File: src/rtl/i2c_slave_line_cond.sv
// SCL/SDA input conditioning for the I2C slave: 2-FF sync, glitch filter,
// START/STOP detection, bus-busy tracking and SMBus-style SCL-low timeout.
module i2c_slave_line_cond #(
  parameter int unsigned FILT_LEN = 3,
  parameter int unsigned TO_W     = 20
) (
  input  logic            clk,
  input  logic            rst_,
  input  logic            ena,
  input  logic            scl_pad_i,
  input  logic            sda_pad_i,
  input  logic            scl_oen_i,
  input  logic            to_en,
  input  logic [TO_W-1:0] timeout_cycles,
  input  logic            to_clr,
  output logic            scl_o,
  output logic            sda_o,
  output logic            start_det,
  output logic            stop_det,
  output logic            bus_busy,
  output logic            slv_autoreset,
  output logic            timeout_flag
);

  localparam logic [3:0] FILT_LEN_C = 4'(FILT_LEN);

  // Bit 0 carries SCL, bit 1 carries SDA throughout.
  logic            clr_s;
  logic [1:0]      pad_s;
  logic [1:0]      sync1_q, sync2_q;
  logic [1:0]      filt_q, filt_d;
  logic [1:0]      prev_q;
  logic [3:0]      fcnt_q [2];
  logic [3:0]      fcnt_d [2];
  logic            scl_f_s, sda_f_s;
  logic            start_q, start_d;
  logic            stop_q, stop_d;
  logic            busy_q, busy_d;
  logic            autoreset_q;
  logic            flag_q, flag_d;
  logic            to_sat_q, to_sat_d;
  logic [TO_W-1:0] to_cnt_q, to_cnt_d;
  logic            count_en_s;
  logic            expire_s;

  assign clr_s   = rst_ | ~ena;
  assign pad_s   = {sda_pad_i, scl_pad_i};
  assign scl_f_s = filt_q[0];
  assign sda_f_s = filt_q[1];

  // Glitch filter: with FILT_LEN=0 the filtered flop acts as the second sync stage.
  always_comb begin
    for (int i = 0; i < 2; i++) begin
      filt_d[i] = filt_q[i];
      fcnt_d[i] = 4'd0;
      if (FILT_LEN == 32'd0) begin
        filt_d[i] = sync1_q[i];
      end else if (sync2_q[i] != filt_q[i]) begin
        if (fcnt_q[i] + 4'd1 == FILT_LEN_C) begin
          filt_d[i] = sync2_q[i];
        end else begin
          fcnt_d[i] = fcnt_q[i] + 4'd1;
        end
      end else begin
        fcnt_d[i] = 4'd0;
      end
    end
  end

  // Self-stretch (scl_oen_i=0) pauses the count; to_sat_q blocks re-arming until SCL goes high.
  assign count_en_s = to_en & (timeout_cycles != '0) & busy_q & ~scl_f_s
                    & scl_oen_i & ~to_sat_q;
  assign expire_s   = count_en_s & (to_cnt_q >= (timeout_cycles - TO_W'(1)));

  // Condition detect, bus-busy, timeout counter and sticky flag next-state.
  always_comb begin
    start_d  = scl_f_s & prev_q[0] & prev_q[1] & ~sda_f_s;
    stop_d   = scl_f_s & prev_q[0] & ~prev_q[1] & sda_f_s;
    busy_d   = busy_q;
    to_cnt_d = to_cnt_q;
    to_sat_d = to_sat_q;
    flag_d   = flag_q;
    if (expire_s) begin
      busy_d = 1'b0;
    end else if (start_q) begin
      busy_d = 1'b1;
    end else if (stop_q) begin
      busy_d = 1'b0;
    end else begin
      busy_d = busy_q;
    end
    if (scl_f_s || !busy_q || expire_s) begin
      to_cnt_d = '0;
    end else if (count_en_s) begin
      to_cnt_d = to_cnt_q + TO_W'(1);
    end else begin
      to_cnt_d = to_cnt_q;
    end
    if (scl_f_s) begin
      to_sat_d = 1'b0;
    end else if (expire_s) begin
      to_sat_d = 1'b1;
    end else begin
      to_sat_d = to_sat_q;
    end
    if (expire_s) begin
      flag_d = 1'b1;
    end else if (to_clr) begin
      flag_d = 1'b0;
    end else begin
      flag_d = flag_q;
    end
  end

  // State registers; reset or disable forces the idle-bus state.
  always_ff @(posedge clk) begin
    if (clr_s) begin
      sync1_q     <= 2'b11;
      sync2_q     <= 2'b11;
      filt_q      <= 2'b11;
      prev_q      <= 2'b11;
      fcnt_q[0]   <= 4'd0;
      fcnt_q[1]   <= 4'd0;
      start_q     <= 1'b0;
      stop_q      <= 1'b0;
      busy_q      <= 1'b0;
      autoreset_q <= 1'b0;
      flag_q      <= 1'b0;
      to_sat_q    <= 1'b0;
      to_cnt_q    <= '0;
    end else begin
      sync1_q     <= pad_s;
      sync2_q     <= sync1_q;
      filt_q      <= filt_d;
      prev_q      <= filt_q;
      fcnt_q[0]   <= fcnt_d[0];
      fcnt_q[1]   <= fcnt_d[1];
      start_q     <= start_d;
      stop_q      <= stop_d;
      busy_q      <= busy_d;
      autoreset_q <= expire_s;
      flag_q      <= flag_d;
      to_sat_q    <= to_sat_d;
      to_cnt_q    <= to_cnt_d;
    end
  end

  assign scl_o         = filt_q[0];
  assign sda_o         = filt_q[1];
  assign start_det     = start_q;
  assign stop_det      = stop_q;
  assign bus_busy      = busy_q;
  assign slv_autoreset = autoreset_q;
  assign timeout_flag  = flag_q;

endmodule

File: config.mk
export PLATFORM = ihp-sg13g2
export DESIGN_NAME = i2c_slave_line_cond
export DESIGN_NICKNAME = d
export VERILOG_FILES = /design/src/rtl/i2c_slave_line_cond.sv
export SDC_FILE = /design/constraint.sdc
export NUM_CORES = 1
export LEC_CHECK = 0
export BUFFER_PORTS_ARGS = -buffer_cell sg13g2_buf_2
export CAP_MARGIN = 25
export CORE_ASPECT_RATIO = 0.5
export CORE_MARGIN = 24
export CORE_UTILIZATION = 51
export CTS_BUF_LIST = sg13g2_buf_16
export DETAILED_ROUTE_END_ITERATION = 6
export PLACE_DENSITY = 0.82
export SETUP_SLACK_MARGIN = 0.2
export SYNTH_ARGS = -nofsm -noshare
export SYNTH_HDL_FRONTEND = slang
export SYNTH_SLANG_ARGS = --single-unit
export TNS_END_PERCENT = 20
File: constraint.sdc
create_clock -name clk -period 2.5 [get_ports clk]
set_input_delay 0.25 -clock clk [delete_from_list [all_inputs] [get_ports clk]]
set_output_delay 0.25 -clock clk [all_outputs]
set_load 0.005 [all_outputs]
== Yosys cells after proc, flatten, opt, wreduce, memory -nomap -nowiden ==
Memories as Yosys holds them, arrays and structs flattened.
Cells that the tools add are included.
W data, S select, Z words.

* Bits in registers: 34
* Bits in writable memories: 8
* Input bits: 28
* Memories kept: 1

{| class="wikitable"
|+ Memories
! name !! words !! bits a word !! read ports !! clocked after Yosys merged registers in !! write ports !! line !! text
|-
| fcnt_q || 2 || 4 || 2 || 0 || 2 || 33 || <nowiki>logic [3:0] fcnt_q [2];</nowiki>
|}

* Add/subtract/negate cells: 4
* $lt $le $gt $ge: 1
* Eq/ne operators: 4
* Mux-type cells: 13
* Bitwise gates (word level): 19
* Reduce and logical (&&, ||, !) cells: 11

{| class="wikitable"
|+ Operators with widths
! operator !! count
|-
| $mux W4 || 6
|-
| $add A20 B1 Y20 const B || 1
|-
| $ge A20 B20 Y1 || 1
|-
| $reduce_bool A20 Y1 || 1
|-
| $sub A20 B1 Y20 const B || 1
|-
| $and A1 B1 Y1 || 11
|-
| $add A4 B1 Y4 const B || 2
|-
| $eq A4 B2 Y1 const B || 2
|-
| $mux W1 || 7
|-
| $reduce_or A2 Y1 || 3
|-
| $not A1 Y1 || 5
|-
| $reduce_and A2 Y1 || 2
|-
| $reduce_bool A2 Y1 || 2
|-
| $or A1 B1 Y1 || 3
|-
| $logic_or A1 B1 Y1 || 2
|-
| $ne A1 B1 Y1 || 2
|-
| $logic_not A1 Y1 || 1
|}

== Longest topological paths before layout ==
Gate-level depths: netlist (run 1).

* Depth in word-level cells: 9
* Mapped depth: 13

== Worst setup path after synthesis (run 1) ==
Ideal clock, no wire load.

* Kind: input to register
* Start point: in timeout_cycles[0]
* End point: reg to_cnt_q[6]
* Arrival: 1803 ps
* Required time: 2381 ps
* Slack: 578 ps
* Cell stages on the path: 13
* Cell sequence: or4_1 buf_4 nor3_2 buf_8 nand4_1 buf_4 o21ai_1 a21oi_1 a221oi_1 nand4_1 o21ai_1 a21oi_1 a21o_1

* Word-level cells in the longest chain between the ends: 9
* Elaborated cells between the ends (all ways): 11

{| class="wikitable"
|+ RTL lines
! element !! line !! text
|-
| start: declaration || 14 || <nowiki>input logic [TO_W-1:0] timeout_cycles,</nowiki>
|-
| branches (longest 9 deep; another with $sub A20 B1 Y20) || - ||
|-
| end signal: assignment || 144 || <nowiki>to_cnt_q <= to_cnt_d;</nowiki>
|-
| end: declaration || 42 || <nowiki>logic [TO_W-1:0] to_cnt_q, to_cnt_d;</nowiki>
|}

Several ways; the timed one is not identified.
A chain may end at the register's enable or synchronous reset.

== Final worst setup path (run 1) ==
* Start point: in timeout_cycles[0]
* End point: reg to_cnt_q[16]

The elaborated chain is that of the path after synthesis.

==> results of run 1 <==
[cell usage in the layout, fill, tap and decap left out, types with 14 or more instances in the layout]
cell type	n
nand2b_1	18
nor3_1	30
a21oi_1	25
nand2_1	30
o21ai_1	27
dfrbpq_1	42
buf_2	34
nand3_1	17
nor2_1	22
inv_1	33
xnor2_1	18
buf_1	14
tiehi	42
[flip-flops by register name, summed over array words and instances, names as in the netlist]
name           flops
stop_det           1
sync2_q            2
to_sat_q           1
filt_q             2
prev_q             2
timeout_flag       1
fcnt_q             8
slv_autoreset      1
bus_busy           1
sync1_q            2
to_cnt_q          20
start_det          1
[stage by stage]
step,cell area [sq um],power (mW),instances
after floorplan,5690,0.946,415
after global placement,5940,0.976,449
after detailed placement,5940,0.977,449
after CTS,6380,1.73,464
after global routing,6390,1.77,465
final,6390,1.72,465
[power by group through the flow]
stage          Clock, mW  Sequential [mW]  Combinational (mW)
2_1_floorplan          0            0.903              0.0432
3_3_place_gp           0            0.903              0.0729
3_5_place_dp           0            0.903              0.0736
4_1_cts            0.759            0.896              0.0739
5_1_grt            0.786            0.896              0.0847
6_report           0.752            0.897              0.0757
[final cells by class]
cell class / count / area [sq um] / area share
multi-input combinational: 290 / 3020 / 0.472
sequential: 42 / 2060 / 0.322
timing repair buffer: 49 / 425 / 0.0664
clock buffer: 9 / 408 / 0.0638
tie: 42 / 305 / 0.0477
inverter: 27 / 147 / 0.0230
clock inverter: 6 / 32.7 / 0.00511
[worst paths after layout]
| path | start | to | slack, ns | cells after the start |
|---|---|---|---|---|
| max | timeout_cycles[0] | to_cnt_q[16] | 0.39 | 12 |
| min | sda_pad_i | sync1_q[1] | 0.25 | 2 |
| max reg2reg | to_cnt_q[1] | to_cnt_q[16] | 0.46 | 11 |
| min reg2reg | prev_q[1] | stop_det | 0.25 | 1 |
[cells by family after synthesis]
kind of cell,Yosys count,share of synthesized area
AND/OR/NAND/NOR,187,0.338
AO/OA/AOI/OAI,72,0.137
flip-flops,42,0.381
buffers and inverters,41,0.0578
XOR/XNOR,29,0.0780
multiplexers,2,0.00673
other,1,0.00135
[layer usage]
| metal | vias up | part of all wire | global-route usage |
|---|---|---|---|
| Metal5 | - | 0 | 0 |
| Metal4 | 0 | 0.029 | 0 |
| Metal3 | 59 | 0.45 | 0.0922 |
| Metal2 | 1190 | 0.52 | 0.149 |
| Metal1 | 1497 | - | - |
[critical path: stages]
cell and delay [ns]:
buf_2 0.08, or4_1 0.29, nor3_2 0.24, nand2_1 0.20
xnor2_1 0.15, a22oi_1 0.12, nand3_1 0.09, o21ai_1 0.14
or2_1 0.15, a21oi_2 0.10, buf_1 0.16, nor3_1 0.13
[repair_timing]
item	CTS	global route
endpoints found under the setup margin	0	8
endpoints found under the hold margin	0	0
setup buffers	0	1
==> results.toml, run 1 <==
[drt]
drt-pass1-iter-count = 4
via_count = 2746
wl_metal3_um = 4440
via_per_inst = 5.91
wl_per_cell_um = 21.1
finalWirelength_um = 9790
metal2_length_um = 5070
ant_nets = 0
routed-wl-metal4_um = 280
route.detailed.drc = 0
drt_first_iter_violations = 136

[status]
run_status = "finished clean"

[floorplan]
io_pins = 35
fp.dieH_um = 121
fp.dieArea_sq_mm = 0.0234
core_sq_mm = 0.00990
start_util = 0.545
nWellTaps = 0
std_cell_rows = 18
die_width_um = 193

[logic_synthesis]
synth_area_leaders = "dfrbpq_1 38%, nor3_1 5.0%, xnor2_1 4.8%"
yosysSeqAreaShare = 0.381
netlist_area_sq_mm = 0.00540
yosysMostFrequentCell = "dfrbpq_1"
avgSynthCellArea_sq_um = 14.4
yosysTopAreaCellShare = 0.381
syn_inst = 374
yosys_warnings = 1
synth_commonest_cells = "42 x dfrbpq_1, 30 x nand2_1, 30 x nor3_1"
ys_types = 33
synth_top_flop_cell = "dfrbpq_1"
yosys.area.top_type = "dfrbpq_1"
synth.ff_latch_count = 42

[clock_tree]
cts_tree = "done"
ctsHoldBuffers = 0
cts-htree-levels = 3
cts_sinks = 42
clkSlewWorstSetupHoldPaths_ns = 0.02
clock_path_buffers = 2
clock_latency_ns = 0.16
ctsResizeCount = 0
numCtsBuffers = 9
cts-root-buf = "buf_16"

[placed_design]
routabilityCongestion = 0.497
numPortBuffers = 34
dpl.hpwl_um = 7560
dpl_worst_slack_ns = 0.238

[pwr]
p_leak_nw = 248
switchingPower_mw = 0.268
clockPowerShare = 0.436
p_comb_frac = 0.044
switching_share = 0.156
p_seq_frac = 0.520
p_int_mw = 1.46
power.density_mw_per_mm2 = 270
irDropWorstVdd_mv = 11.8

[finish]
layout.nets = 489
area_growth_pct = 18.5
fillers = 527
diodes = 0
layout-drive-gt1-share = 0.112
final_util = 0.646

[sta]
skew_ns = 0.00369
rsz0062_at_grt = "true"
timing.hold.ws_ns = 0.246
slew-limit-headroom = 0.862
drv_fanout = 0
slew_viol_final = 0
fin_setup_tns_ns = 0
layout_setup_ws_ns = 0.391
min_period_over_period = 0.844
hold_viol = 0
fmax_mhz = 474
tightestPinTransition_ns = 0.346
min_period_ns = 2.11
setup_violations = 0

[setup_path]
path_max_fanout = 7
crit_type = "in2reg"
critPathCaptureType = "flop"
critical_path_arrival_ns = 2.13
required_ns = 2.52
cp-start-kind = "primary input"

[grt]
grt_max_degree = 9
antenna_found_initial = 0
grt_pass1_vias = 2816
grt_pass1_wl_um = 16100
track_usage = 0.0586
grt-ovfl-total = 0

[flow_run]
maxCapViolations = 0

[worst_hold_path]
min_path_type = "in2reg"
Note: power is estimated with default switching activity, not from simulation.
==> run 2: changes to the inputs <==
- clock period: 2.5 -> 2.1 ns (I/O delays scaled with it)
==> results.toml, run 2 (synthesis results as in run 1) <==
[pwr]
irDropWorstVdd_mv = 6.15
power.density_mw_per_mm2 = 304
power_mw = 2.06
p_leak_nw = 230

[finish]
area_growth_pct = 25.6
largest_register_ffs = 20
diodes = 0
layout.nets = 521
register_area_sq_mm = 0.00206
fillers = 498
layout-drive-gt1-share = 0.131
final_cell_mix = "42 x tiehi, 41 x dfrbpq_1, 39 x buf_1, 35 x buf_2, 33 x inv_1"
largestRegisters = "to_cnt_q (20), fcnt_q (8)"
largest_register = "to_cnt_q"
mostFrequentLayoutCell = "tiehi"
multi_input_area_sq_mm = 0.00305

[sta]
tightestPinTransition_ns = 0.261
fmax_mhz = 522
drv_fanout = 0
skew_ns = 0.00358
slew-limit-headroom = 0.896
min_period_ns = 1.92
min_period_over_period = 0.912
timing.hold.ws_ns = 0.211
setup_violations = 0
slew_viol_final = 0
fin_setup_tns_ns = 0
hold_viol = 0
rsz0062_at_grt = "true"

[worst_hold_path]
min_path_type = "in2reg"

[grt]
antenna_found_initial = 0
grt_pass1_vias = 2900
track_usage = 0.0627
grt_pass1_wl_um = 17100
grt_max_degree = 9
grt-ovfl-total = 0

[placed_design]
dpl.hpwl_um = 7940
routabilityCongestion = 0.486
numPortBuffers = 34

[setup_path]
required_ns = 2.12
critPathCaptureType = "flop"
r2r_cells = 11
rrSetupSlack_ns = 0.18
critPathCapture = "to_cnt_q[18]"
crit_slowest_cell = "nand4_1"
critical_path_arrival_ns = 1.94
worstPathCellList = "and3_2 > nand3_1 > nor2_2 > nand4_1 > nor4_2 > nand4_1 > buf_1 > nor4_2 > buf_1 > xnor2_1 > nor3_1"
path_buf_inv = 2
r2r-start = "to_cnt_q[0]"
r2r_end = "to_cnt_q[18]"
cp-start-kind = "flop"
cp.depth = 11
cpLargestDelayFamily = "simple AND/OR/NAND/NOR gates"
max_stage_delay_ns = 0.20
crit_type = "reg2reg"
crit_start = "to_cnt_q[0]"
path_max_fanout = 4

[drt]
via_per_inst = 5.83
ant_nets = 0
wl_metal3_um = 4610
drt_first_iter_violations = 156
route.detailed.drc = 0
drt-pass1-iter-count = 4
finalWirelength_um = 10600
routed-wl-metal4_um = 353
metal2_length_um = 5610
via_count = 2896
wl_per_cell_um = 21.3

[floorplan]
die_width_um = 193
io_pins = 35
nWellTaps = 0
core_sq_mm = 0.00990
fp.dieArea_sq_mm = 0.0234
fp.dieH_um = 121
start_util = 0.545
std_cell_rows = 18

[status]
run_status = "finished clean"

[clock_tree]
numCtsBuffers = 9
clock_path_buffers = 2
clock_latency_ns = 0.16
cts_tree = "done"
clkSlewWorstSetupHoldPaths_ns = 0.02
cts-htree-levels = 3
cts_sinks = 42
cts-root-buf = "buf_16"

[flow_run]
maxCapViolations = 0
## run 2: timing repair
| action | 4_1_cts | 5_1_grt |
|---|---|---|
| hold buffers | 0 | 0 |
| pin swaps | 2 | 22 |
| resized for setup | 0 | 15 |
| setup buffers | 2 | 20 |
| setup endpoints to repair | 6 | 23 |
## run 2: area by class of cell
cell class	instances	area share
clock buffer	9	0.0603
multi-input combinational	290	0.450
inverter	27	0.0217
tie	42	0.0450
clock inverter	6	0.00482
sequential	42	0.304
timing repair buffer	81	0.114
## run 2: how the worst min path moves through the flow
stage,start,end,slack (ns),depth (start not counted)
after floorplan,prev_q[1],stop_det,0.24,1
after detailed placement,prev_q[1],stop_det,0.26,1
after global placement,prev_q[1],stop_det,0.24,1
final,sda_pad_i,sync1_q[1],0.21,2
after global routing,sda_pad_i,sync1_q[1],0.20,2
after CTS,sda_pad_i,sync1_q[1],0.20,2
## run 2: layer usage
metal / part of all wire / track usage / vias up
Metal3: 0.44 / 0.0980 / 62
Metal5: 0 / 0 / -
Metal4: 0.033 / 0.000785 / 0
Metal2: 0.53 / 0.160 / 1272
Metal1: - / - / 1562
## run 2: per-stage QoR
| stage | instance area, sq um | setup slack (ns) | utilization | instances |
|---|---|---|---|---|
| 2_1_floorplan | 5690 | 0.218 | - | 415 |
| 3_5_place_dp | 6050 | -0.00539 | 0.611 | 460 |
| 4_1_cts | 6500 | 0.173 | 0.657 | 477 |
| 6_report | 6770 | 0.184 | 0.685 | 497 |
| 3_3_place_gp | 6050 | -0.00794 | 0.611 | 460 |
| 5_1_grt | 6770 | 0.0522 | 0.685 | 497 |
## run 2: power breakdown
part	internal [mW]	switching, mW
clock	0.630	0.262
combinational	0.0450	0.0575
sequential	1.07	0.000560
total	1.74	0.320
## run 2: worst reg2reg max path, stage by stage, from the launching register on
cell	delay [ns]
dfrbpq_1	0.18
and3_2	0.16
nand3_1	0.16
nor2_2	0.10
nand4_1	0.19
nor4_2	0.19
nand4_1	0.20
buf_1	0.12
nor4_2	0.18
buf_1	0.12
xnor2_1	0.07
nor3_1	0.11
==> run 3: changes to the inputs <==
- CORE_MARGIN: 24 -> 20
- SKIP_CTS_REPAIR_TIMING: unset -> 1
==> results.toml, run 3 (synthesis results as in run 1) <==
[finish]
area_growth_pct = 27.0
layout.nets = 524
largest_register_ffs = 20
final_util = 0.695
final_cell_mix = "42 x tiehi, 41 x dfrbpq_1, 41 x buf_1, 33 x inv_1, 33 x buf_2"
fin_cells = 500
mostFrequentLayoutCell = "tiehi"
diodes = 0
fillers = 480
largest_register = "to_cnt_q"
layout-drive-gt1-share = 0.140
largestRegisters = "to_cnt_q (20), fcnt_q (8)"

[floorplan]
nWellTaps = 0
core_sq_mm = 0.00986
fp.dieArea_sq_mm = 0.0209
std_cell_rows = 18
fp.dieH_um = 113
die_width_um = 185
start_util = 0.547
io_pins = 35

[clock_tree]
clock_latency_ns = 0.16
numCtsBuffers = 9
cts-root-buf = "buf_16"
cts-htree-levels = 3
cts_tree = "done"
cts_sinks = 42
clock_path_buffers = 2
clkSlewWorstSetupHoldPaths_ns = 0.02

[drt]
route.detailed.drc = 0
via_per_inst = 6.07
drt-pass1-iter-count = 4
via_count = 3033
drt_first_iter_violations = 193
finalWirelength_um = 10900
ant_nets = 0
wl_per_cell_um = 21.7

[setup_path]
cpLargestDelayFamily = "simple AND/OR/NAND/NOR gates"
path_buf_inv = 3
required_ns = 2.15
cp-start-kind = "primary input"
path_max_fanout = 4
crit_type = "in2reg"
max_stage_delay_ns = 0.26
r2r_cells = 11
critical_path_arrival_ns = 1.98
crit_slowest_cell = "nor4_2"
cp.depth = 13
critPathCaptureType = "flop"
worstPathCellList = "buf_16 > or3_1 > nor4_2 > nand4_1 > buf_2 > o21ai_1 > a21oi_2 > a221oi_1 > nand4_1 > o21ai_1 > buf_2 > a21oi_1 > a21o_1"

[placed_design]
routabilityCongestion = 0.488
numPortBuffers = 34
dpl.hpwl_um = 7880
dp.cells = 461
dpl_worst_slack_ns = -0.0216

[sta]
hold_viol = 0
fmax_mhz = 516
fin_setup_tns_ns = 0
drv_fanout = 0
tightestPinTransition_ns = 0.269
slew-limit-headroom = 0.893
skew_ns = 0.00277
layout_setup_ws_ns = 0.163
rsz0062_at_grt = "false"
min_period_ns = 1.94
min_period_over_period = 0.922
setup_violations = 0
slew_viol_final = 0

[worst_hold_path]
min_path_cells = 2
min_path_type = "in2reg"

[pwr]
irDropWorstVdd_mv = 2.72
power.density_mw_per_mm2 = 303
power_mw = 2.08
p_leak_nw = 227

[grt]
antenna_found_initial = 0
grt_pass1_vias = 2843
track_usage = 0.0680
grt-ovfl-total = 0
grt_max_degree = 9
grt_pass1_wl_um = 16800

[flow_run]
maxCapViolations = 0

[status]
run_status = "finished clean"
==> run 3: final timing paths <==
check	from	to	slack, ns
hold reg to reg	prev_q[1]	stop_det	0.25
setup reg to reg	to_cnt_q[0]	to_cnt_q[19]	0.27
setup / recovery	timeout_cycles[13]	to_cnt_q[5]	0.16
hold / removal	scl_pad_i	sync1_q[0]	0.21
==> run 3: power by group <==
part / switching (mW) / total, mW / internal (mW)
Clock: 0.271 / 0.902 / 0.631
Combinational: 0.0590 / 0.107 / 0.0483
Sequential: 0.000532 / 1.07 / 1.07
Total: 0.330 / 2.08 / 1.75
==> run 3: layout make-up <==
class / instances / area, sq um / share of cell area
inverter: 27 / 147 / 0.0214
clock inverter: 6 / 32.7 / 0.00477
timing repair buffer: 84 / 840 / 0.123
clock buffer: 9 / 408 / 0.0596
tie: 42 / 305 / 0.0445
sequential: 42 / 2060 / 0.301
multi-input combinational: 290 / 3060 / 0.447
==> run 3: stage by stage <==
stage | cell area [sq um] | hold slack, ns
finish | 6850 | 0.209
floorplan | 5690 | 0.239
global placement | 6030 | 0.244
global route | 6850 | 0.203
CTS | 6470 | 0.198
detailed placement | 6030 | 0.244
==> run 3: per-layer routing <==
| layer | routed length [um] | track usage |
|---|---|---|
| Metal2 | 5760 | 0.173 |
| Metal4 | 467 | 0.000886 |
| Metal3 | 4620 | 0.107 |
| Metal5 | 1 | 0 |
==> run 3: worst register-to-register path, stage by stage (launching register included) <==
cell      delay [ns]
dfrbpq_1        0.18
and3_2          0.15
nand3_1         0.13
nor2_2          0.11
nand4_1         0.19
nor4_2          0.19
nand4_1         0.13
buf_2           0.13
nor4_2          0.17
nand2_1         0.12
xnor2_1         0.14
nor3_2          0.07
